This run uses the IHP SG13G2 PDK with a modified .lib file. The gates' delay, capacitance and power values were changed, so the results differ from those of the original IHP SG13G2. The other PDK files (.lef, .gds, wire RC) are unchanged.

===== src/rtl/onn_pkg.sv =====
// Shared constants, FSM encoding and width helper for the ONN phase-register sequencer.
package onn_pkg;

    localparam int unsigned N_DEF            = 16;
    localparam int unsigned PULSE_W_DEF      = 2;
    localparam int unsigned CHECK_PERIOD_DEF = 64;

    typedef enum logic [3:0] {
        S_IDLE = 4'd0,
        S_RST  = 4'd1,
        S_GAP  = 4'd2,
        S_DROP = 4'd3,
        S_WAIT = 4'd4,
        S_CHK  = 4'd5,
        S_SMP  = 4'd6,
        S_EVAL = 4'd7,
        S_FIN  = 4'd8
    } state_e;

    // Bits needed to hold a count of 0..n (never less than 1).
    function automatic int unsigned cnt_w(input int unsigned n);
        return (n < 1) ? 1 : $clog2(n + 1);
    endfunction

endpackage


===== src/rtl/onn_phase_seq_if.sv =====
// Trigger/flag interface between the sequencer (master) and the phase-register array (slave).
interface onn_phase_seq_if
    import onn_pkg::*;
#(
    parameter int unsigned N = N_DEF
);
    logic         re_o;
    logic         drop_o;
    logic         check_o;
    logic [N-1:0] state_changed_vec;

    modport master (output re_o, drop_o, check_o, input  state_changed_vec);
    modport slave  (input  re_o, drop_o, check_o, output state_changed_vec);
endinterface


===== src/rtl/onn_popcount.sv =====
// Combinational popcount built as a balanced binary adder tree over a padded leaf array.
module onn_popcount
    import onn_pkg::*;
#(
    parameter int unsigned N = N_DEF
) (
    input  logic [N-1:0]          vec_i,
    output logic [cnt_w(N)-1:0]   cnt_o
);
    localparam int unsigned CW     = cnt_w(N);
    localparam int unsigned LEVELS = (N > 1) ? $clog2(N) : 0;
    localparam int unsigned LEAVES = 1 << LEVELS;

    // Heap layout: node 0 is the root, leaves start at LEAVES-1.
    logic [CW-1:0] node [2*LEAVES-1];

    always_comb begin
        for (int i = 0; i < int'(LEAVES); i++) begin
            node[int'(LEAVES) - 1 + i] = (i < int'(N)) ? CW'(vec_i[i]) : '0;
        end
        for (int i = int'(LEAVES) - 2; i >= 0; i--) begin
            node[i] = node[2*i + 1] + node[2*i + 2];
        end
    end

    assign cnt_o = node[0];

endmodule


===== src/rtl/onn_phase_seq.sv =====
// Drives re/drop/check trigger pulses into the phase-register array and decides
// convergence or timeout from the state_changed flags sampled after each check.
module onn_phase_seq
    import onn_pkg::*;
#(
    parameter int unsigned N             = N_DEF,
    parameter int unsigned PULSE_W       = PULSE_W_DEF,
    parameter int unsigned CHECK_PERIOD  = CHECK_PERIOD_DEF,
    parameter int unsigned SAMPLE_DLY    = 2,
    parameter int unsigned STABLE_CHECKS = 3,
    parameter int unsigned MAX_CHECKS    = 255
) (
    input  logic                  clk,
    input  logic                  rst_n,
    input  logic                  start,
    input  logic                  abort,
    onn_phase_seq_if.master       trig,
    output logic                  busy,
    output logic                  done,
    output logic                  converged,
    output logic                  timeout,
    output logic [7:0]            check_count,
    output logic [cnt_w(N)-1:0]   changed_count
);
    localparam int unsigned CHG_W   = cnt_w(N);
    localparam int unsigned DLY_A   = (PULSE_W > CHECK_PERIOD) ? PULSE_W : CHECK_PERIOD;
    localparam int unsigned DLY_MAX = (DLY_A > SAMPLE_DLY) ? DLY_A : SAMPLE_DLY;
    localparam int unsigned TMR_W   = $clog2(DLY_MAX + 1);
    localparam int unsigned STB_W   = cnt_w(STABLE_CHECKS);

    state_e             state_q, state_d;
    logic [TMR_W-1:0]   tmr_q, tmr_d;
    logic [STB_W-1:0]   stb_q, stb_d;
    logic [7:0]         cnt_q, cnt_d;
    logic [CHG_W-1:0]   chg_q, chg_d;
    logic               conv_q, conv_d;
    logic               tmo_q, tmo_d;
    logic               re_q, re_d;
    logic               drop_q, drop_d;
    logic               chk_q, chk_d;
    logic               busy_q, busy_d;
    logic               done_q, done_d;
    logic [CHG_W-1:0]   pop;
    logic               tmr_zero;

    onn_popcount #(.N(N)) u_popcount (
        .vec_i (trig.state_changed_vec),
        .cnt_o (pop)
    );

    assign tmr_zero = (tmr_q == '0);

    // Next-state, shared delay timer and run bookkeeping.
    always_comb begin
        state_d = state_q;
        tmr_d   = tmr_zero ? tmr_q : tmr_q - TMR_W'(1);
        stb_d   = stb_q;
        cnt_d   = cnt_q;
        chg_d   = chg_q;
        conv_d  = conv_q;
        tmo_d   = tmo_q;

        case (state_q)
            S_IDLE: if (start && !abort) begin
                state_d = S_RST;
                tmr_d   = TMR_W'(PULSE_W - 1);
                stb_d   = '0;
                cnt_d   = '0;
                chg_d   = '0;
                conv_d  = 1'b0;
                tmo_d   = 1'b0;
            end
            S_RST:  if (tmr_zero) begin state_d = S_GAP;  tmr_d = TMR_W'(PULSE_W - 1);      end
            S_GAP:  if (tmr_zero) begin state_d = S_DROP; tmr_d = TMR_W'(PULSE_W - 1);      end
            S_DROP: if (tmr_zero) begin state_d = S_WAIT; tmr_d = TMR_W'(CHECK_PERIOD - 1); end
            S_WAIT: if (tmr_zero) begin state_d = S_CHK;  tmr_d = TMR_W'(PULSE_W - 1);      end
            S_CHK:  if (tmr_zero) begin state_d = S_SMP;  tmr_d = TMR_W'(SAMPLE_DLY - 1);   end
            S_SMP:  if (tmr_zero) state_d = S_EVAL;
            S_EVAL: begin
                chg_d = pop;
                cnt_d = (cnt_q == 8'hFF) ? cnt_q : cnt_q + 8'd1;
                stb_d = (pop == '0) ? stb_q + STB_W'(1) : '0;
                if (stb_d == STB_W'(STABLE_CHECKS)) begin
                    state_d = S_FIN;
                    conv_d  = 1'b1;
                end else if (cnt_d == 8'(MAX_CHECKS)) begin
                    state_d = S_FIN;
                    tmo_d   = 1'b1;
                end else begin
                    state_d = S_WAIT;
                    tmr_d   = TMR_W'(CHECK_PERIOD - 1);
                end
            end
            S_FIN:   state_d = S_IDLE;
            default: state_d = S_IDLE;
        endcase

        // Abort overrides everything mid-run; the evaluation in flight is discarded.
        if (abort && (state_q != S_IDLE) && (state_q != S_FIN)) begin
            state_d = S_IDLE;
            stb_d   = stb_q;
            cnt_d   = cnt_q;
            chg_d   = chg_q;
            conv_d  = 1'b0;
            tmo_d   = 1'b0;
        end

        re_d   = (state_d == S_RST);
        drop_d = (state_d == S_DROP);
        chk_d  = (state_d == S_CHK);
        busy_d = (state_d != S_IDLE) && (state_d != S_FIN);
        done_d = (state_d == S_FIN);
    end

    always_ff @(posedge clk or negedge rst_n) begin
        if (!rst_n) begin
            state_q <= S_IDLE;
            tmr_q   <= '0;
            stb_q   <= '0;
            cnt_q   <= '0;
            chg_q   <= '0;
            conv_q  <= 1'b0;
            tmo_q   <= 1'b0;
            re_q    <= 1'b0;
            drop_q  <= 1'b0;
            chk_q   <= 1'b0;
            busy_q  <= 1'b0;
            done_q  <= 1'b0;
        end else begin
            state_q <= state_d;
            tmr_q   <= tmr_d;
            stb_q   <= stb_d;
            cnt_q   <= cnt_d;
            chg_q   <= chg_d;
            conv_q  <= conv_d;
            tmo_q   <= tmo_d;
            re_q    <= re_d;
            drop_q  <= drop_d;
            chk_q   <= chk_d;
            busy_q  <= busy_d;
            done_q  <= done_d;
        end
    end

    assign trig.re_o     = re_q;
    assign trig.drop_o   = drop_q;
    assign trig.check_o  = chk_q;
    assign busy          = busy_q;
    assign done          = done_q;
    assign converged     = conv_q;
    assign timeout       = tmo_q;
    assign check_count   = cnt_q;
    assign changed_count = chg_q;

endmodule


===== src/flat_wrapper.sv =====
// flat-port wrapper written by rule: the top's interface ports become plain ports
module onn_phase_seq_flat import onn_pkg::*;
#(
    parameter int unsigned N             = N_DEF,
    parameter int unsigned PULSE_W       = PULSE_W_DEF,
    parameter int unsigned CHECK_PERIOD  = CHECK_PERIOD_DEF,
    parameter int unsigned SAMPLE_DLY    = 2,
    parameter int unsigned STABLE_CHECKS = 3,
    parameter int unsigned MAX_CHECKS    = 255
)
  (clk, rst_n, start, abort, busy, done, converged, timeout, check_count, changed_count, trig_re_o, trig_drop_o, trig_check_o, trig_state_changed_vec);
  onn_phase_seq_if #(.N(N)) trig_i ();
  input  logic clk;
  input  logic rst_n;
  input  logic start;
  input  logic abort;
  output logic busy;
  output logic done;
  output logic converged;
  output logic timeout;
  output logic [7:0] check_count;
  output logic [cnt_w(N)-1:0] changed_count;
  output wire logic [$bits(trig_i.re_o)-1:0] trig_re_o;
  output wire logic [$bits(trig_i.drop_o)-1:0] trig_drop_o;
  output wire logic [$bits(trig_i.check_o)-1:0] trig_check_o;
  input wire logic [$bits(trig_i.state_changed_vec)-1:0] trig_state_changed_vec;
  assign trig_re_o = trig_i.re_o;
  assign trig_drop_o = trig_i.drop_o;
  assign trig_check_o = trig_i.check_o;
  assign trig_i.state_changed_vec = trig_state_changed_vec;
  onn_phase_seq #(.N(N), .PULSE_W(PULSE_W), .CHECK_PERIOD(CHECK_PERIOD), .SAMPLE_DLY(SAMPLE_DLY), .STABLE_CHECKS(STABLE_CHECKS), .MAX_CHECKS(MAX_CHECKS)) u_core (.clk(clk), .rst_n(rst_n), .start(start), .abort(abort), .trig(trig_i), .busy(busy), .done(done), .converged(converged), .timeout(timeout), .check_count(check_count), .changed_count(changed_count));
endmodule

===== config.mk =====
export PLATFORM = ihp-sg13g2
export DESIGN_NAME = onn_phase_seq_flat
export DESIGN_NICKNAME = d
export VERILOG_FILES = /design/src/rtl/onn_pkg.sv /design/src/rtl/onn_phase_seq_if.sv /design/src/rtl/onn_popcount.sv /design/src/rtl/onn_phase_seq.sv /design/src/flat_wrapper.sv
export SDC_FILE = /design/constraint.sdc
export NUM_CORES = 1
export LEC_CHECK = 0
export ABC_AREA = 1
export BUFFER_PORTS_ARGS = -buffer_cell sg13g2_buf_2
export CAP_MARGIN = 20
export CORE_UTILIZATION = 45
export CTS_BUF_LIST = sg13g2_buf_4
export CTS_CLUSTER_DIAMETER = 30
export DETAILED_ROUTE_END_ITERATION = 12
export LIB_FILES = /design/modified/sg13g2_stdcell_typ_1p20V_25C.lib
export PLACE_DENSITY = 0.7
export SLEW_MARGIN = 30
export SYNTH_ARGS = -nofsm -noshare
export SYNTH_HDL_FRONTEND = slang
export SYNTH_SLANG_ARGS = --single-unit

===== constraint.sdc =====
create_clock -name clk -period 1.9 [get_ports clk]
set_input_delay 0.285 -clock clk [delete_from_list [all_inputs] [get_ports clk]]
set_output_delay 0.285 -clock clk [all_outputs]
set_load 0.005 [all_outputs]

===== ihp-sg13g2_excerpts/config.mk =====
# Some lines of ihp-sg13g2/config.mk
# The design's config.mk overrides what is set with ?=.
export DONT_USE_CELLS += \
sg13g2_lgcp_1 \
sg13g2_sighold \
sg13g2_slgcp_1 \
sg13g2_dfrbp_2
export CORE_MARGIN ?= 17.5
export PLACE_DENSITY ?= 0.65
export MIN_ROUTING_LAYER    ?= Metal2
export MAX_ROUTING_LAYER    ?= Metal5

===== ihp-sg13g2_excerpts/tech.lef =====
# Some lines of ihp-sg13g2/lef/sg13g2_tech.lef
LAYER Metal1
  TYPE ROUTING ;
  DIRECTION HORIZONTAL ;
  PITCH 0.42 ;
  WIDTH 0.16 ;
END Metal1
LAYER Metal2
  TYPE ROUTING ;
  DIRECTION VERTICAL ;
  PITCH 0.48 ;
  WIDTH 0.20 ;
END Metal2
LAYER Metal3
  TYPE ROUTING ;
  DIRECTION HORIZONTAL ;
  PITCH 0.42 ;
  WIDTH 0.20 ;
END Metal3
LAYER Metal4
  TYPE ROUTING ;
  DIRECTION VERTICAL ;
  PITCH 0.48 ;
  WIDTH 0.20 ;
END Metal4
LAYER Metal5
  TYPE ROUTING ;
  DIRECTION HORIZONTAL ;
  PITCH 0.42 ;
  WIDTH 0.20 ;
END Metal5
# Some lines of ihp-sg13g2/lef/sg13g2_stdcell.lef
SITE CoreSite
  CLASS CORE ;
  SIZE 0.48 BY 3.78 ;
END CoreSite

===== ihp-sg13g2_excerpts/setRC.tcl =====
# Some lines of ihp-sg13g2/setRC.tcl
# Resistance in kohm and capacitance in pF, per um of wire. Final timing uses extracted values instead.
set_layer_rc -layer Metal2 -resistance 2.53519E-03 -capacitance 1.69121E-04
set_layer_rc -layer Metal3 -resistance 1.54329E-03 -capacitance 1.82832E-04
set_layer_rc -layer Metal4 -resistance 6.31424E-04 -capacitance 1.66454E-04
set_layer_rc -layer Metal5 -resistance 6.84051E-04 -capacitance 8.57431E-05
set_wire_rc -signal -resistance 2.07259E-03 -capacitance 1.73072E-04
set_wire_rc -clock -resistance 2.48603E-03 -capacitance 1.44812E-04

===== ihp-sg13g2_excerpts/modified/cells.lib =====
/* modified .lib: these are not the original PDK's values */
/* Excerpt of the modified library that the flow read. Cells: for some kinds of gate, the type with
   the most total area after synthesis of run 1. It also covers part of the worst setup path after
   layout of run 1. Some of that path's arcs have their delay table, with only the index points near
   the path's slews and loads. Further tables are examples, with their first few index points only.
   Everything else is left out. */
/* /design/modified/sg13g2_stdcell_typ_1p20V_25C.lib (modified) */
library (sg13g2_stdcell_typ_1p20V_25C) {
  delay_model : table_lookup;
  capacitive_load_unit (1,pf);
  leakage_power_unit : "1pW";
  time_unit : "1ns";
  voltage_unit : "1V";
  input_threshold_pct_fall : 50;
  input_threshold_pct_rise : 50;
  nom_voltage : 1.2;
  output_threshold_pct_fall : 50;
  output_threshold_pct_rise : 50;
  slew_lower_threshold_pct_fall : 20;
  slew_lower_threshold_pct_rise : 20;
  slew_upper_threshold_pct_fall : 80;
  slew_upper_threshold_pct_rise : 80;
  power_lut_template (POWER_7x7ds1) {
    variable_1 : input_transition_time;
    variable_2 : total_output_net_capacitance;
  }
  lu_table_template (TIMING_DELAY_7x7ds1) {
    variable_1 : input_net_transition;
    variable_2 : total_output_net_capacitance;
  }
  power_lut_template (passive_POWER_7x1ds1) {
    variable_1 : input_transition_time;
  }
  cell (sg13g2_a21oi_1) {
    area : 9.072;
    cell_leakage_power : 172.86;
    pin (Y) {
      direction : "output";
      function : "!((A1*A2)+B1)";
    }
    pin (A1) {
      direction : "input";
      capacitance : 0.00277281;
    }
    pin (A2) {
      direction : "input";
      capacitance : 0.00280553;
    }
    pin (B1) {
      direction : "input";
      capacitance : 0.00264803;
    }
  }
  cell (sg13g2_a21oi_2) {
    area : 14.5152;
    pin (Y) {
      direction : "output";
      function : "!((A1*A2)+B1)";
      timing () {
        related_pin : "A1";
        timing_sense : negative_unate;
        timing_type : combinational;
        cell_rise (TIMING_DELAY_7x7ds1) {
          index_1 ("0.0186, 0.0966, 0.174");
          index_2 ("0.001, 0.0468");
          values ( \
            "0.0392741, 0.164238", \
            "0.0619141, 0.194022", \
            "0.0738204, 0.218979" \
          );
        }
      }
    }
    pin (A1) {
      direction : "input";
      capacitance : 0.005348;
    }
    pin (A2) {
      direction : "input";
      capacitance : 0.00559386;
    }
    pin (B1) {
      direction : "input";
      capacitance : 0.0051889;
    }
  }
  cell (sg13g2_and2_1) {
    area : 9.072;
    cell_leakage_power : 255.955;
    pin (X) {
      direction : "output";
      function : "(A*B)";
      timing () {
        related_pin : "A";
        timing_sense : positive_unate;
        timing_type : combinational;
        cell_rise (TIMING_DELAY_7x7ds1) {
          index_1 ("0.0186, 0.0966");
          index_2 ("0.001, 0.0234, 0.039");
          values ( \
            "0.0603307, 0.122925, 0.162694", \
            "0.0896234, 0.153103, 0.192804" \
          );
        }
      }
    }
    pin (A) {
      direction : "input";
      capacitance : 0.00231373;
    }
    pin (B) {
      direction : "input";
      capacitance : 0.00230787;
    }
  }
  cell (sg13g2_buf_1) {
    area : 7.2576;
    cell_leakage_power : 196.364;
    pin (X) {
      direction : "output";
      function : "A";
    }
    pin (A) {
      direction : "input";
      capacitance : 0.00289714;
    }
  }
  cell (sg13g2_buf_16) {
    area : 45.36;
    pin (X) {
      direction : "output";
      function : "A";
      timing () {
        related_pin : "A";
        timing_sense : positive_unate;
        timing_type : combinational;
        cell_fall (TIMING_DELAY_7x7ds1) {
          index_1 ("0.0186, 0.0966");
          index_2 ("0.001, 0.3744");
          values ( \
            "0.0681727, 0.139925", \
            "0.10817, 0.181319" \
          );
        }
      }
    }
    pin (A) {
      direction : "input";
      capacitance : 0.0218239;
    }
  }
  cell (sg13g2_dfrbpq_1) {
    area : 48.9888;
    cell_leakage_power : 597.304;
    pin (Q) {
      direction : "output";
      function : "IQ";
      timing () {
        related_pin : "CLK";
        timing_sense : non_unate;
        timing_type : rising_edge;
        cell_rise (TIMING_DELAY_7x7ds1) {
          index_1 ("0.0186, 0.0966");
          index_2 ("0.001, 0.0234");
          values ( \
            "0.121923, 0.172814", \
            "0.151229, 0.202568" \
          );
        }
      }
    }
    pin (CLK) {
      direction : "input";
      capacitance : 0.00365598;
      internal_power () {
        rise_power (passive_POWER_7x1ds1) {
          index_1 ("0.0186, 0.0966");
          values ( \
            "0.00662808, 0.0063963" \
          );
        }
      }
    }
    pin (D) {
      direction : "input";
      capacitance : 0.0018739;
    }
    pin (RESET_B) {
      direction : "input";
      capacitance : 0.00671439;
    }
    ff (IQ,IQN) {
      clear : "RESET_B'";
      clocked_on : "CLK";
      next_state : "D";
    }
  }
  cell (sg13g2_inv_1) {
    area : 5.4432;
    cell_leakage_power : 103.325;
    pin (Y) {
      direction : "output";
      function : "!(A)";
      timing () {
        related_pin : "A";
        timing_sense : negative_unate;
        timing_type : combinational;
        cell_rise (TIMING_DELAY_7x7ds1) {
          index_1 ("0.0186, 0.0966, 0.174");
          index_2 ("0.001, 0.0234");
          values ( \
            "0.0135727, 0.056032", \
            "0.02629, 0.0840701", \
            "0.0326431, 0.10628" \
          );
        }
      }
    }
    pin (A) {
      direction : "input";
      capacitance : 0.00369901;
    }
  }
  cell (sg13g2_nand2_1) {
    area : 7.2576;
    cell_leakage_power : 94.2449;
    pin (Y) {
      direction : "output";
      function : "!(A*B)";
      timing () {
        related_pin : "A";
        timing_sense : negative_unate;
        timing_type : combinational;
        cell_fall (TIMING_DELAY_7x7ds1) {
          index_1 ("0.0966, 0.174");
          index_2 ("0.001, 0.0234");
          values ( \
            "0.049226, 0.154007", \
            "0.0611686, 0.187114" \
          );
        }
      }
      internal_power () {
        related_pin : "B";
        rise_power (POWER_7x7ds1) {
          index_1 ("0.0186, 0.0966, 0.174");
          index_2 ("0.001, 0.0234, 0.039");
          values ( \
            "0.00210997, 0.00226955, 0.00224286", \
            "0.00194495, 0.00212231, 0.00212793", \
            "0.00207079, 0.0020556, 0.00209574" \
          );
        }
      }
    }
    pin (A) {
      direction : "input";
      capacitance : 0.00366513;
    }
    pin (B) {
      direction : "input";
      capacitance : 0.00378221;
    }
  }
  cell (sg13g2_nor2_1) {
    area : 7.2576;
    cell_leakage_power : 76.2896;
    pin (Y) {
      direction : "output";
      function : "!(A+B)";
      timing () {
        related_pin : "A";
        timing_sense : negative_unate;
        timing_type : combinational;
        cell_rise (TIMING_DELAY_7x7ds1) {
          index_1 ("0.0186, 0.0966, 0.174");
          index_2 ("0.001, 0.0234, 0.039");
          values ( \
            "0.0494985, 0.204042, 0.309981", \
            "0.0774205, 0.240767, 0.347063", \
            "0.0925922, 0.272811, 0.380463" \
          );
        }
      }
    }
    pin (A) {
      direction : "input";
      capacitance : 0.00325353;
    }
    pin (B) {
      direction : "input";
      capacitance : 0.00312339;
    }
  }
  cell (sg13g2_o21ai_1) {
    area : 9.072;
    cell_leakage_power : 117.775;
    pin (Y) {
      direction : "output";
      function : "!((A1+A2)*B1)";
      timing () {
        related_pin : "A1";
        timing_sense : negative_unate;
        timing_type : combinational;
        cell_rise (TIMING_DELAY_7x7ds1) {
          index_1 ("0.0186, 0.0966, 0.174");
          index_2 ("0.001, 0.0234");
          values ( \
            "0.0601573, 0.201264", \
            "0.0858135, 0.230429", \
            "0.102496, 0.255389" \
          );
        }
      }
    }
    pin (A1) {
      direction : "input";
      capacitance : 0.00333783;
    }
    pin (A2) {
      direction : "input";
      capacitance : 0.00330719;
    }
    pin (B1) {
      direction : "input";
      capacitance : 0.00317753;
    }
  }
  cell (sg13g2_or2_1) {
    area : 9.072;
    cell_leakage_power : 104.554;
    pin (X) {
      direction : "output";
      function : "(A+B)";
    }
    pin (A) {
      direction : "input";
      capacitance : 0.00222187;
    }
    pin (B) {
      direction : "input";
      capacitance : 0.00206741;
    }
  }
  cell (sg13g2_or3_1) {
    area : 12.7008;
    pin (X) {
      direction : "output";
      function : "(A+B+C)";
      timing () {
        related_pin : "B";
        timing_sense : positive_unate;
        timing_type : combinational;
        cell_fall (TIMING_DELAY_7x7ds1) {
          index_1 ("0.0186, 0.0966, 0.174");
          index_2 ("0.001, 0.0234");
          values ( \
            "0.0845506, 0.134042", \
            "0.10314, 0.152808", \
            "0.116932, 0.167644" \
          );
        }
      }
    }
    pin (A) {
      direction : "input";
      capacitance : 0.00233481;
    }
    pin (B) {
      direction : "input";
      capacitance : 0.00227487;
    }
    pin (C) {
      direction : "input";
      capacitance : 0.00216277;
    }
  }
  cell (sg13g2_xnor2_1) {
    area : 14.5152;
    cell_leakage_power : 257.092;
    pin (Y) {
      direction : "output";
      function : "!(A^B)";
      timing () {
        related_pin : "A";
        timing_sense : non_unate;
        timing_type : combinational;
        cell_rise (TIMING_DELAY_7x7ds1) {
          index_1 ("0.0186, 0.0966");
          index_2 ("0.001, 0.0234, 0.039");
          values ( \
            "0.041885, 0.14354, 0.212787", \
            "0.0630921, 0.168309, 0.237837" \
          );
        }
      }
      internal_power () {
        related_pin : "B";
        rise_power (POWER_7x7ds1) {
          index_1 ("0.0186, 0.0966");
          index_2 ("0.001, 0.0234");
          values ( \
            "0.00525008, 0.00522826", \
            "0.00502753, 0.00513158" \
          );
        }
      }
    }
    pin (A) {
      direction : "input";
      capacitance : 0.0059591;
    }
    pin (B) {
      direction : "input";
      capacitance : 0.00539361;
    }
  }
}

(results with the modified .lib)
* Cells and area after synthesis of run 1, for the excerpt's cell types
** Instances and area
- dfrbpq_1 :: number 32, total area 1567.6 um^2
- nand2_1 :: number 49, total area 355.6 um^2
- xnor2_1 :: number 24, total area 348.4 um^2
- inv_1 :: number 55, total area 299.4 um^2
- o21ai_1 :: number 27, total area 244.9 um^2
- a21oi_1 :: number 21, total area 190.5 um^2
- nor2_1 :: number 22, total area 159.7 um^2
- or2_1 :: number 6, total area 54.4 um^2
- or3_1 :: number 4, total area 50.8 um^2
- a21oi_2 :: number 3, total area 43.5 um^2
- and2_1 :: number 2, total area 18.1 um^2
- buf_1 :: number 1, total area 7.3 um^2
- types not in the excerpt (13) :: number 40, total area 426.3 um^2
- total :: number 286, total area 3766.6 um^2

* Cell delays on the worst setup path of the routed design of run 1
With extracted wires. A load is pins plus wire; the timer also models wire resistance, so a delay can differ from the table's value at that load.
** Launch
- Path kind :: input -> register
- Arrival at the input port :: 0.2850 ns
** Arcs
- buf_16 :: arc A -> X, edges fall -> fall, wire delay to the input 0.0003 ns, slew at the input 0.0006 ns, fanout 2, load 0.0117 pF, cell delay 0.0610 ns
- xnor2_1 :: arc A -> Y, edges fall -> rise, wire delay to the input 0.0001 ns, slew at the input 0.0190 ns, fanout 2, load 0.0108 pF, cell delay 0.0866 ns
- xnor2_1 :: arc B -> Y, edges rise -> rise, wire delay to the input 0.0002 ns, slew at the input 0.0882 ns, fanout 2, load 0.0108 pF, cell delay 0.1026 ns
- xnor2_1 :: arc B -> Y, edges rise -> rise, wire delay to the input 0.0001 ns, slew at the input 0.0931 ns, fanout 2, load 0.0102 pF, cell delay 0.1015 ns
- xnor2_1 :: arc B -> Y, edges rise -> rise, wire delay to the input 0.0001 ns, slew at the input 0.0903 ns, fanout 2, load 0.0101 pF, cell delay 0.1000 ns
- xnor2_1 :: arc B -> Y, edges rise -> rise, wire delay to the input 0.0000 ns, slew at the input 0.0893 ns, fanout 2, load 0.0101 pF, cell delay 0.0999 ns
- xnor2_1 :: arc B -> Y, edges rise -> rise, wire delay to the input 0.0000 ns, slew at the input 0.0895 ns, fanout 2, load 0.0118 pF, cell delay 0.1080 ns
- xnor2_1 :: arc B -> Y, edges rise -> rise, wire delay to the input 0.0002 ns, slew at the input 0.0992 ns, fanout 3, load 0.0158 pF, cell delay 0.1305 ns
- xnor2_1 :: arc B -> Y, edges rise -> rise, wire delay to the input 0.0002 ns, slew at the input 0.1236 ns, fanout 2, load 0.0114 pF, cell delay 0.1150 ns
- nand2_1 :: arc A -> Y, edges rise -> fall, wire delay to the input 0.0000 ns, slew at the input 0.1004 ns, fanout 1, load 0.0064 pF, cell delay 0.0755 ns
- a21oi_2 :: arc A1 -> Y, edges fall -> rise, wire delay to the input 0.0001 ns, slew at the input 0.0559 ns, fanout 2, load 0.0088 pF, cell delay 0.0721 ns
- xnor2_1 :: arc B -> Y, edges rise -> rise, wire delay to the input 0.0000 ns, slew at the input 0.0581 ns, fanout 2, load 0.0115 pF, cell delay 0.0968 ns
- nand2_2 :: arc B -> Y, edges rise -> fall, wire delay to the input 0.0001 ns, slew at the input 0.0951 ns, fanout 2, load 0.0069 pF, cell delay 0.0664 ns
- or3_1 :: arc B -> X, edges fall -> fall, wire delay to the input 0.0000 ns, slew at the input 0.0368 ns, fanout 2, load 0.0118 pF, cell delay 0.1126 ns
- nand2_2 :: arc A -> Y, edges fall -> rise, wire delay to the input 0.0001 ns, slew at the input 0.0395 ns, fanout 2, load 0.0154 pF, cell delay 0.0448 ns
- nand2_2 :: arc A -> Y, edges rise -> fall, wire delay to the input 0.0001 ns, slew at the input 0.0444 ns, fanout 1, load 0.0078 pF, cell delay 0.0470 ns
- nand2_2 :: arc A -> Y, edges fall -> rise, wire delay to the input 0.0001 ns, slew at the input 0.0360 ns, fanout 2, load 0.0104 pF, cell delay 0.0366 ns
- a21oi_2 :: arc A1 -> Y, edges rise -> fall, wire delay to the input 0.0001 ns, slew at the input 0.0392 ns, fanout 4, load 0.0154 pF, cell delay 0.0692 ns
- or3_1 :: arc C -> X, edges fall -> fall, wire delay to the input 0.0002 ns, slew at the input 0.0813 ns, fanout 1, load 0.0042 pF, cell delay 0.0965 ns
- inv_1 :: arc A -> Y, edges fall -> rise, wire delay to the input 0.0000 ns, slew at the input 0.0246 ns, fanout 1, load 0.0024 pF, cell delay 0.0172 ns
** End of the path
- Arrival :: 1.9268 ns
- Data required time :: 2.0718 ns
- Slack :: 0.1450 ns

(results with the modified .lib)
==> run_results.csv, run 1 <==
group,metric,value,unit
clocking,root_buffer,"buf_4",
placement,place_hpwl,5190,µm
global_route,grt_max_degree,9,
power_and_ir_drop,pwr-share-comb,0.445,
clocking,cts_tree,"built",
critical_path,crit_top_cell,"xnor2_1",
placement,placed_area,0.00425,mm²
power_and_ir_drop,p_sw_frac,0.410,
critical_path,crit_type,"in2reg",
global_route,first_global_vias,1965,
power_and_ir_drop,switchingPower,721,µW
placement,portBuffers,39,
floorplan,initial_core_util,0.475,
logic_synthesis,synth_xor_xnor_area_share,0.112,
placement,dp_cells,343,
finish,fill_cells,466,
timing,fin_tns_setup,0,ps
clocking,worstSkewPairLatency,260,ps
floorplan,die-area,0.0160,mm²
critical_path,start_kind,"input port",
logic_synthesis,synth-seq-cells,32,
power_and_ir_drop,peakVddDrop,5.48,mV
timing,drv_fanout,0,
logic_synthesis,syn_area_per_cell,13.2,µm²
logic_synthesis,synth_comb_area_leader,"simple AND/OR/NAND/NOR gates",
logic_synthesis,synth-compound-area-share,0.137,
critical_path,critical-path-top-delay-family,"XOR/XNOR gates",
critical_path,crit_path_max_fanout,4,
finish,fin_nets,377,
global_route,grt_pass1_wl,10700,µm
finish,area_delta_synth_final,18.4,%
finish,ff_latch_area,0.00157,mm²
floorplan,die_height,126,µm
floorplan,rows,23,
logic_synthesis,synth_area,0.00377,mm²
timing,fin_crit,1760,ps
global_route,antenna_found_initial,0,
power_and_ir_drop,power_frac_seq,0.391,
timing,setup_viol,0,
timing,rsz0062_at_grt,"true",
timing,final.setup_skew,7.41,ps
finish,drive_above_1_share,0.169,
logic_synthesis,netlist_instances,286,
critical_path,end_kind,"flip-flop",
finish,design_area,0.00446,mm²
timing,drv_slew,0,
clocking,h-tree-depth,3,
floorplan,taps,0,
floorplan,ios,40,
timing,slew_headroom,0.878,
power_and_ir_drop,p_total,1.76,mW
worst_hold_path,holdCritPathClass,"in2async",
logic_synthesis,synth_fp_nets,306,
critical_path,crit_buf_inv,2,
finish,antennaDiodeCount,0,
logic_synthesis,synth_top_area_cell,"dfrbpq_1",
finish,final_cells,355,
route,antenna_left,0,
logic_synthesis,synthMuxAreaShare,0,
clocking,cts.reportedPaths.clkPinSlew,50,ps
timing,hold_viol,0,
critical_path,crit_required,2070,ps
timing,finalCritPeriodShare,0.924,
timing,timing.fmax,570,MHz
flow_run,maxCapViolCount,0,
power_and_ir_drop,internal_power,1.04,mW
critical_path,crit_arrival,1930,ps
route,wl,6460,µm
critical_path,slowest_delay,130,ps
global_route,grt.total_usage,0.0595,
route,routed-via-count,1897,
power_and_ir_drop,p_leak,273,nW
logic_synthesis,yosysWarnings,1,
clocking,clockBufferDepth,2,
floorplan,placeableCoreArea,0.00793,mm²
critical_path,crit_chain,"buf_16 > xnor2_1 > xnor2_1 > xnor2_1 > xnor2_1 > xnor2_1 > xnor2_1 > xnor2_1 > xnor2_1 > nand2_1 > a21oi_2 > xnor2_1 > nand2_2 > or3_1 > nand2_2 > nand2_2 > nand2_2 > a21oi_2 > or3_1 > inv_1",
route,wire_per_inst,18.2,µm
logic_synthesis,seq_area_frac_synth,0.416,
logic_synthesis,synth_area_leaders,"dfrbpq_1 (42%), nand2_1 (9.4%), xnor2_1 (9.2%)",
logic_synthesis,synth_simple_gate_area_frac,0.252,
placement,place_congestion,0.490,
clocking,ctsHoldBuffers,0,
global_route,overflow,0,
clocking,cts_inserted_buffers,9,
power_and_ir_drop,clock_power_share,0.164,
floorplan,die_x,126,µm
timing,tightest_slew,305,ps
power_and_ir_drop,power.density,394,mW/mm²
route,drt_iter0_markers,69,
route,first_pass_iters,4,
critical_path,crit_slowest_cell,"xnor2_1",
logic_synthesis,yosys.area.top_type_share,0.416,
clocking,cts_num_sinks,32,
route,remaining_drc_errors,0,
finish,final_util,0.563,
finish,multi_input_area,0.00189,mm²
outcome,status,"completed",
logic_synthesis,ys_types,25,
route,drt-vias-per-instance,5.34,
-- cell usage after synthesis (all sizes together) --
cell and count:
inv 56, nand2 53, dfrbpq 32, o21ai 27, a21oi 24, xnor2 24, nor2 23, nand3 14
or2 6, xor2 5, or3 4, nand2b 3, nand4 3, nor2b 3, a22oi 2, and2 2
nand3b 2, a221oi 1, and3 1, buf 1
-- final cells by class --
type                       count  share of cell area
clock buffer                   9              0.0293
inverter                      56              0.0687
multi-input combinational    197               0.424
sequential                    32               0.351
timing repair buffer          61               0.126
-- registers in the layout, summed over array words and instances, names as in the netlist --
name / cells
u_core.busy: 1
u_core.converged: 1
u_core.check_count: 8
u_core.tmr_q: 7
u_core.trig.drop_o: 1
u_core.trig.re_o: 1
u_core.trig.check_o: 1
u_core.state_q: 3
u_core.timeout: 1
u_core.changed_count: 5
u_core.stb_q: 2
u_core.done: 1
-- what timing repair did --
action                                  CTS  global route
gates resized for setup                   0             5
endpoints found under the setup margin    0             5
setup buffers                             0             3
-- cells in the final DEF (no fill, tap or decap), types with 2 or more instances in the layout --
cell and n:
nand2_2 5, buf_1 22, nor2_2 2, xor2_1 5
nor2_1 21, or3_1 4, o21ai_1 27, nand2b_1 3
or2_1 6, buf_2 37, nand3_1 14, nor2b_1 2
buf_4 9, nand3b_1 2, a22oi_1 2, and2_1 2
a21oi_1 21, nand4_1 3, inv_1 55, a21oi_2 3
dfrbpq_1 32, nand2_1 48, xnor2_1 24
-- power by group through the flow --
stage	combinational (mW)	sequential (mW)	clock, mW
6_report	0.783	0.688	0.289
5_1_grt	0.898	0.697	0.328
4_1_cts	0.773	0.687	0.301
3_5_place_dp	0.769	0.694	0
3_3_place_gp	0.756	0.692	0
2_1_floorplan	0.576	0.687	0
-- logic make-up after synthesis --
family / Yosys count
compound gates: 54
simple gates: 114
buf+inv: 57
flops: 32
xor+xnor: 29
-- worst reg2reg max path, stage delays in order (launching register included) --
cell and delay (ps):
dfrbpq_1 200, nand3_1 120, inv_1 40, nand2_1 50, inv_1 40, nand2_1 80
inv_1 40, nand2_1 60, inv_1 50, nand3_1 200, o21ai_1 110, nand4_1 110
or2_1 110, nand2_2 50, nand2_2 50, nand2_2 40, a21oi_2 70, or3_1 100
inv_1 20
-- path summary, 6_finish.rpt --
path / slack, ps / startpoint / depth (start not counted) / end
max: 140 / trig_state_changed_vec[0] / 20 / u_core.trig.drop_o
min: 230 / rst_n / 1 / u_core.tmr_q[3]
max reg2reg: 290 / u_core.check_count[0] / 18 / u_core.trig.drop_o
min reg2reg: 230 / u_core.tmr_q[6] / 1 / u_core.tmr_q[6]
max in group asynchronous: 1300 / rst_n / 2 / u_core.check_count[3]
min in group clk: 230 / u_core.tmr_q[6] / 1 / u_core.tmr_q[6]
-- metal layers --
layer / vias to the layer above / routed length, µm / track usage
Metal4: 4 / 49 / 0
Metal5: - / 14 / 0
Metal1: 1063 / - / -
Metal2: 811 / 3630 / 0.148
Metal3: 19 / 2770 / 0.0962
-- per-stage QoR --
stage          worst slack [ps]  hold slack, ps
2_1_floorplan               110             214
3_3_place_gp              -57.5             222
3_5_place_dp               -123             223
4_1_cts                     141             223
5_1_grt                   -41.6             213
6_report                    145             232
Note: power is estimated with default switching activity, not from simulation.
==> run 2, diff against run 1 <==
--- a/config.mk
+++ b/config.mk
@@ -14,6 +14,7 @@
 export DETAILED_ROUTE_END_ITERATION = 12
 export LIB_FILES = /design/modified/sg13g2_stdcell_typ_1p20V_25C.lib
 export PLACE_DENSITY = 0.7
+export RECOVER_POWER = 50
 export SLEW_MARGIN = 30
 export SYNTH_ARGS = -nofsm -noshare
 export SYNTH_HDL_FRONTEND = slang
(results with the modified .lib)
==> run 2 against run 1 <==
Against the previous run:
- setup slack about the same
- cell count unchanged
- critical path depth unchanged
- combinational power about the same
- sequential share of layout area up 0.072 points
- register-to-register slack about the same
- worst hold slack better by 2.7 ps
- maximum frequency about the same
- clock-buffer cell count unchanged
- non-clock buffer count unchanged
- via count down 0.11%
- utilization down 0.11 points
==> run_results.csv, run 2 (synthesized netlist as in run 1, its figures left out) <==
group,metric,value,unit
outcome,status,"completed",
placement,dp_slack,-123,ps
global_route,first_global_vias,1965,
timing,hold_viol,0,
placement,place_congestion,0.490,
global_route,grt_pass1_wl,10700,µm
finish,antennaDiodeCount,0,
power_and_ir_drop,p_total,1.76,mW
power_and_ir_drop,power.density,394,mW/mm²
timing,final.setup_skew,7.37,ps
critical_path,crit_path_max_fanout,4,
clocking,worstSkewPairLatency,260,ps
floorplan,rows,23,
floorplan,die-area,0.0160,mm²
clocking,h-tree-depth,3,
clocking,root_buffer,"buf_4",
critical_path,crit_required,2070,ps
finish,area_delta_synth_final,18.2,%
flow_run,maxCapViolCount,0,
timing,finalCritPeriodShare,0.924,
finish,largest_reg_flops,8,
route,drt-vias-per-instance,5.34,
global_route,grt.total_usage,0.0595,
global_route,grt_max_degree,9,
placement,portBuffers,39,
floorplan,placeableCoreArea,0.00793,mm²
power_and_ir_drop,peakVddDrop,5.28,mV
timing,timing.fmax,570,MHz
clocking,cts_num_sinks,32,
floorplan,initial_core_util,0.475,
finish,final_util,0.562,
critical_path,crit_arrival,1930,ps
clocking,cts_tree,"built",
route,remaining_drc_errors,0,
critical_path,start_kind,"input port",
clocking,cts_inserted_buffers,9,
floorplan,ios,40,
route,drt_iter0_markers,61,
timing,drv_slew,0,
floorplan,taps,0,
timing,slew_headroom,0.879,
clocking,clockBufferDepth,2,
finish,design_area,0.00445,mm²
timing,drv_fanout,0,
finish,layout.cells.most_common,"inv_1",
timing,fin_tns_setup,0,ps
global_route,antenna_found_initial,0,
route,first_pass_iters,4,
route,wire_per_inst,18.2,µm
route,routed-via-count,1895,
timing,setup_viol,0,
route,antenna_left,0,
floorplan,die_height,126,µm
timing,rsz0062_at_grt,"true",
route,wl,6470,µm
finish,fin_nets,377,
placement,place_hpwl,5190,µm
finish,drive_above_1_share,0.155,
floorplan,die_x,126,µm
finish,mostFrequentLayoutCells,"inv_1 (55), nand2_1 (48), buf_2 (32), dfrbpq_1 (32)",
timing,tightest_slew,303,ps
clocking,cts.reportedPaths.clkPinSlew,50,ps
timing,setup_ws,145,ps
worst_hold_path,holdCritPathClass,"reg2reg",
finish,fill_cells,468,
critical_path,end_kind,"flip-flop",
power_and_ir_drop,p_leak,272,nW
critical_path,crit_type,"in2reg",
timing,fin_crit,1760,ps
placement,placed_area,0.00425,mm²
global_route,overflow,0,
==> run 2: cell count changes in the layout (fill, tap and decap cells not counted) <==
cell | previous run | this run
buf_1 | 22 | 27
buf_2 | 37 | 32
==> run 2: worst max-delay path: stages <==
cell     delay (ps)
buf_16           60
xnor2_1          90
xnor2_1         100
xnor2_1         100
xnor2_1         100
xnor2_1         100
xnor2_1         110
xnor2_1         130
xnor2_1         120
nand2_1          80
a21oi_2          70
xnor2_1         100
nand2_2          70
or3_1           110
nand2_2          40
nand2_2          50
nand2_2          40
a21oi_2          70
or3_1           100
inv_1            20
==> run 2: final cells by class <==
class | instances | area (µm²) | share of cell area
Multi-Input combinational cell | 197 | 1890 | 0.425
Sequential cell | 32 | 1570 | 0.352
Timing Repair Buffer | 61 | 555 | 0.125
Inverter | 56 | 307 | 0.0689
Clock buffer | 9 | 131 | 0.0293
==> run 2: through the flow <==
stage	cells	hold slack, ps
after detailed placement	343	223
after global routing	355	248
after CTS	352	223
final	355	234
after floorplan	286	214
after global placement	343	222
==> run 2: timing repair <==
action,in CTS,in global routing
hold buffers,0,0
setup endpoints to repair,0,5
hold endpoints to repair,0,0
resized for setup,0,5
setup buffers,0,3
==> run 2: layer usage <==
layer | global-route usage | wire [µm]
Metal4 | 0 | 88
Metal2 | 0.148 | 3590
Metal3 | 0.0962 | 2770
Metal5 | 0 | 14
==> run 2: final timing paths <==
kind	from	endpoint	slack (ps)	cells past startpoint
setup / recovery	trig_state_changed_vec[0]	u_core.trig.drop_o	140	20
hold / removal	u_core.tmr_q[6]	u_core.tmr_q[6]	230	1
setup reg to reg	u_core.check_count[0]	u_core.trig.drop_o	290	18
hold reg to reg	u_core.tmr_q[6]	u_core.tmr_q[6]	230	1
max in group asynchronous	rst_n	u_core.check_count[3]	1230	2
min in group asynchronous	rst_n	u_core.tmr_q[3]	300	1
==> run 2: power breakdown <==
part	switching (mW)	internal [mW]
Combinational	0.495	0.285
Sequential	0.0444	0.643
Clock	0.180	0.109
==> run 3, diff against run 2 <==
--- a/config.mk
+++ b/config.mk
@@ -8,12 +8,12 @@
 export ABC_AREA = 1
 export BUFFER_PORTS_ARGS = -buffer_cell sg13g2_buf_2
 export CAP_MARGIN = 20
-export CORE_UTILIZATION = 45
+export CORE_UTILIZATION = 52
 export CTS_BUF_LIST = sg13g2_buf_4
 export CTS_CLUSTER_DIAMETER = 30
 export DETAILED_ROUTE_END_ITERATION = 12
 export LIB_FILES = /design/modified/sg13g2_stdcell_typ_1p20V_25C.lib
-export PLACE_DENSITY = 0.7
+export PLACE_DENSITY = 0.79
 export RECOVER_POWER = 50
 export SLEW_MARGIN = 30
 export SYNTH_ARGS = -nofsm -noshare
(results with the modified .lib)
==> run 3 against run 2 <==
Against the previous run:
- setup slack got worse by 27 ps
- maximum frequency decreased by 1.5%
- worst hold slack got worse by 1.4 ps
- cell count decreased by 0.56%
- sequential share of layout area increased by 0.64 points
- clock power about the same
- via count decreased by 0.37%
- combinational power about the same
- final area decreased by 1.8%
- largest power group unchanged
==> run_results.csv, run 3 (synthesized netlist as in run 1, its figures left out) <==
group,metric,value,unit
critical_path,end_kind,"flip-flop",
route,routed-via-count,1888,
timing,holdWs,233,ps
timing,fin_tns_setup,0,ps
floorplan,taps,0,
critical_path,critical-path-top-delay-family,"XOR/XNOR gates",
finish,area_delta_synth_final,16.1,%
timing,drv_slew,0,
placement,portBuffers,39,
timing,hold_viol,0,
critical_path,crit_chain,"buf_2 > xnor2_1 > xnor2_1 > xnor2_1 > xnor2_1 > xnor2_1 > xnor2_1 > xnor2_1 > xnor2_1 > xnor2_1 > nand2_2 > a21oi_2 > nand2_1 > or3_1 > nand2_2 > nand2_2 > nand2_2 > a21oi_2 > or3_1 > inv_1",
clocking,cts_tree,"built",
timing,finalCritPeriodShare,0.938,
global_route,antenna_found_initial,0,
critical_path,reg2reg_depth,11,
floorplan,die_height,120,µm
clocking,worstSkewPairLatency,250,ps
floorplan,ios,40,
timing,rsz0062_at_grt,"true",
route,drt-vias-per-instance,5.35,
critical_path,rrSetupSlack,260,ps
global_route,grt_max_degree,9,
clocking,h-tree-depth,3,
power_and_ir_drop,power.density,401,mW/mm²
finish,layout.cells.most_common,"inv_1",
critical_path,slowest_delay,140,ps
route,antenna_left,0,
finish,drive_above_1_share,0.136,
power_and_ir_drop,p_leak,212,nW
placement,place_congestion,0.489,
critical_path,reg2reg_to,"u_core.trig.re_o",
flow_run,maxCapViolCount,0,
clocking,clockBufferDepth,2,
clocking,cts_inserted_buffers,9,
route,drt_iter0_markers,125,
timing,slew_headroom,0.865,
placement,placed_area,0.00425,mm²
timing,timing.fmax,561,MHz
clocking,root_buffer,"buf_4",
critical_path,crit_buf_inv,2,
worst_hold_path,hold_end,"u_core.converged",
route,remaining_drc_errors,0,
finish,largest_reg_flops,8,
timing,setup_viol,0,
global_route,first_global_vias,1910,
placement,place_hpwl,5150,µm
worst_hold_path,holdCritPathClass,"reg2reg",
power_and_ir_drop,peakVddDrop,6.73,mV
floorplan,initial_core_util,0.536,
global_route,grt_pass1_wl,10600,µm
critical_path,rr_startpoint,"u_core.tmr_q[0]",
outcome,status,"completed",
route,wire_per_inst,18.0,µm
timing,fin_crit,1780,ps
floorplan,placeableCoreArea,0.00703,mm²
worst_hold_path,holdPathStages,2,
route,wl,6360,µm
finish,fin_nets,375,
clocking,cts.reportedPaths.clkPinSlew,40,ps
floorplan,die_x,120,µm
critical_path,crit_required,2060,ps
finish,design_area,0.00437,mm²
finish,antennaDiodeCount,0,
timing,tightest_slew,337,ps
critical_path,crit_top_cell,"xnor2_1",
timing,drv_fanout,0,
clocking,ctsHoldBuffers,0,
worst_hold_path,hp-start,"u_core.converged",
critical_path,crit_slowest_cell,"xnor2_1",
critical_path,crit_type,"in2reg",
critical_path,crit_path_max_fanout,4,
route,first_pass_iters,4,
finish,mostFrequentLayoutCells,"inv_1 (55), nand2_1 (48), dfrbpq_1 (32)",
timing,setup_ws,118,ps
global_route,overflow,0,
floorplan,die-area,0.0144,mm²
global_route,grt.total_usage,0.0650,
floorplan,rows,22,
timing,final.setup_skew,8.00,ps
placement,dp_slack,-136,ps
critical_path,crit_arrival,1940,ps
critical_path,start_kind,"input port",
clocking,cts_num_sinks,32,
-- run 3: changes by cell type in the layout (fill, tap and decap cells not counted), sizes merged --
cell  previous run  this run
buf             70        68
-- run 3: what timing repair did --
item,in CTS,in global routing
resized for setup,0,1
setup buffers,0,1
endpoints found under the setup margin,0,9
-- run 3: worst max path at each step --
stage	from	to	slack, ps	cells past startpoint
after floorplan	trig_state_changed_vec[0]	u_core.trig.drop_o	110	19
after global placement	trig_state_changed_vec[0]	u_core.trig.drop_o	-40	20
after CTS	trig_state_changed_vec[0]	u_core.trig.drop_o	120	20
after detailed placement	trig_state_changed_vec[0]	u_core.trig.drop_o	-140	20
final	trig_state_changed_vec[0]	u_core.trig.drop_o	120	20
after global routing	trig_state_changed_vec[0]	u_core.trig.drop_o	-90	20
-- run 3: cell type report --
class / count / area, µm²
fillers: 402 / 2650
multi-input cells: 197 / 1890
flip-flops and latches: 32 / 1570
repair buffers: 59 / 479
inverters: 56 / 307
clock buffers: 9 / 131
-- run 3: metal layers --
layer   vias to the layer above  GRT usage  routed length [µm]
Metal4                        0          0                 127
Metal5                        -          0                   0
Metal1                     1063          -                   -
Metal3                       24      0.102                2710
Metal2                      801      0.165                3520
-- run 3: report_power, final --
part | internal [mW] | total [mW] | switching [mW]
Sequential | 0.643 | 0.686 | 0.0432
Clock | 0.109 | 0.289 | 0.180
Combinational | 0.282 | 0.778 | 0.497
-- run 3: tightest hold or removal path: cells and delay by family, from the launching register on --
family                 cells  cell delay [ps]
buffers and inverters      1               20
flip-flops                 1              140
AO/OA/AOI/OAI              1               40
-- run 3: through the flow --
stage	std cells	total power, mW	utilization
after floorplan	286	1.26	-
after global placement	343	1.44	0.605
after detailed placement	343	1.47	0.605
after CTS	352	1.77	0.624
after global routing	353	1.91	0.622
final	353	1.75	0.622
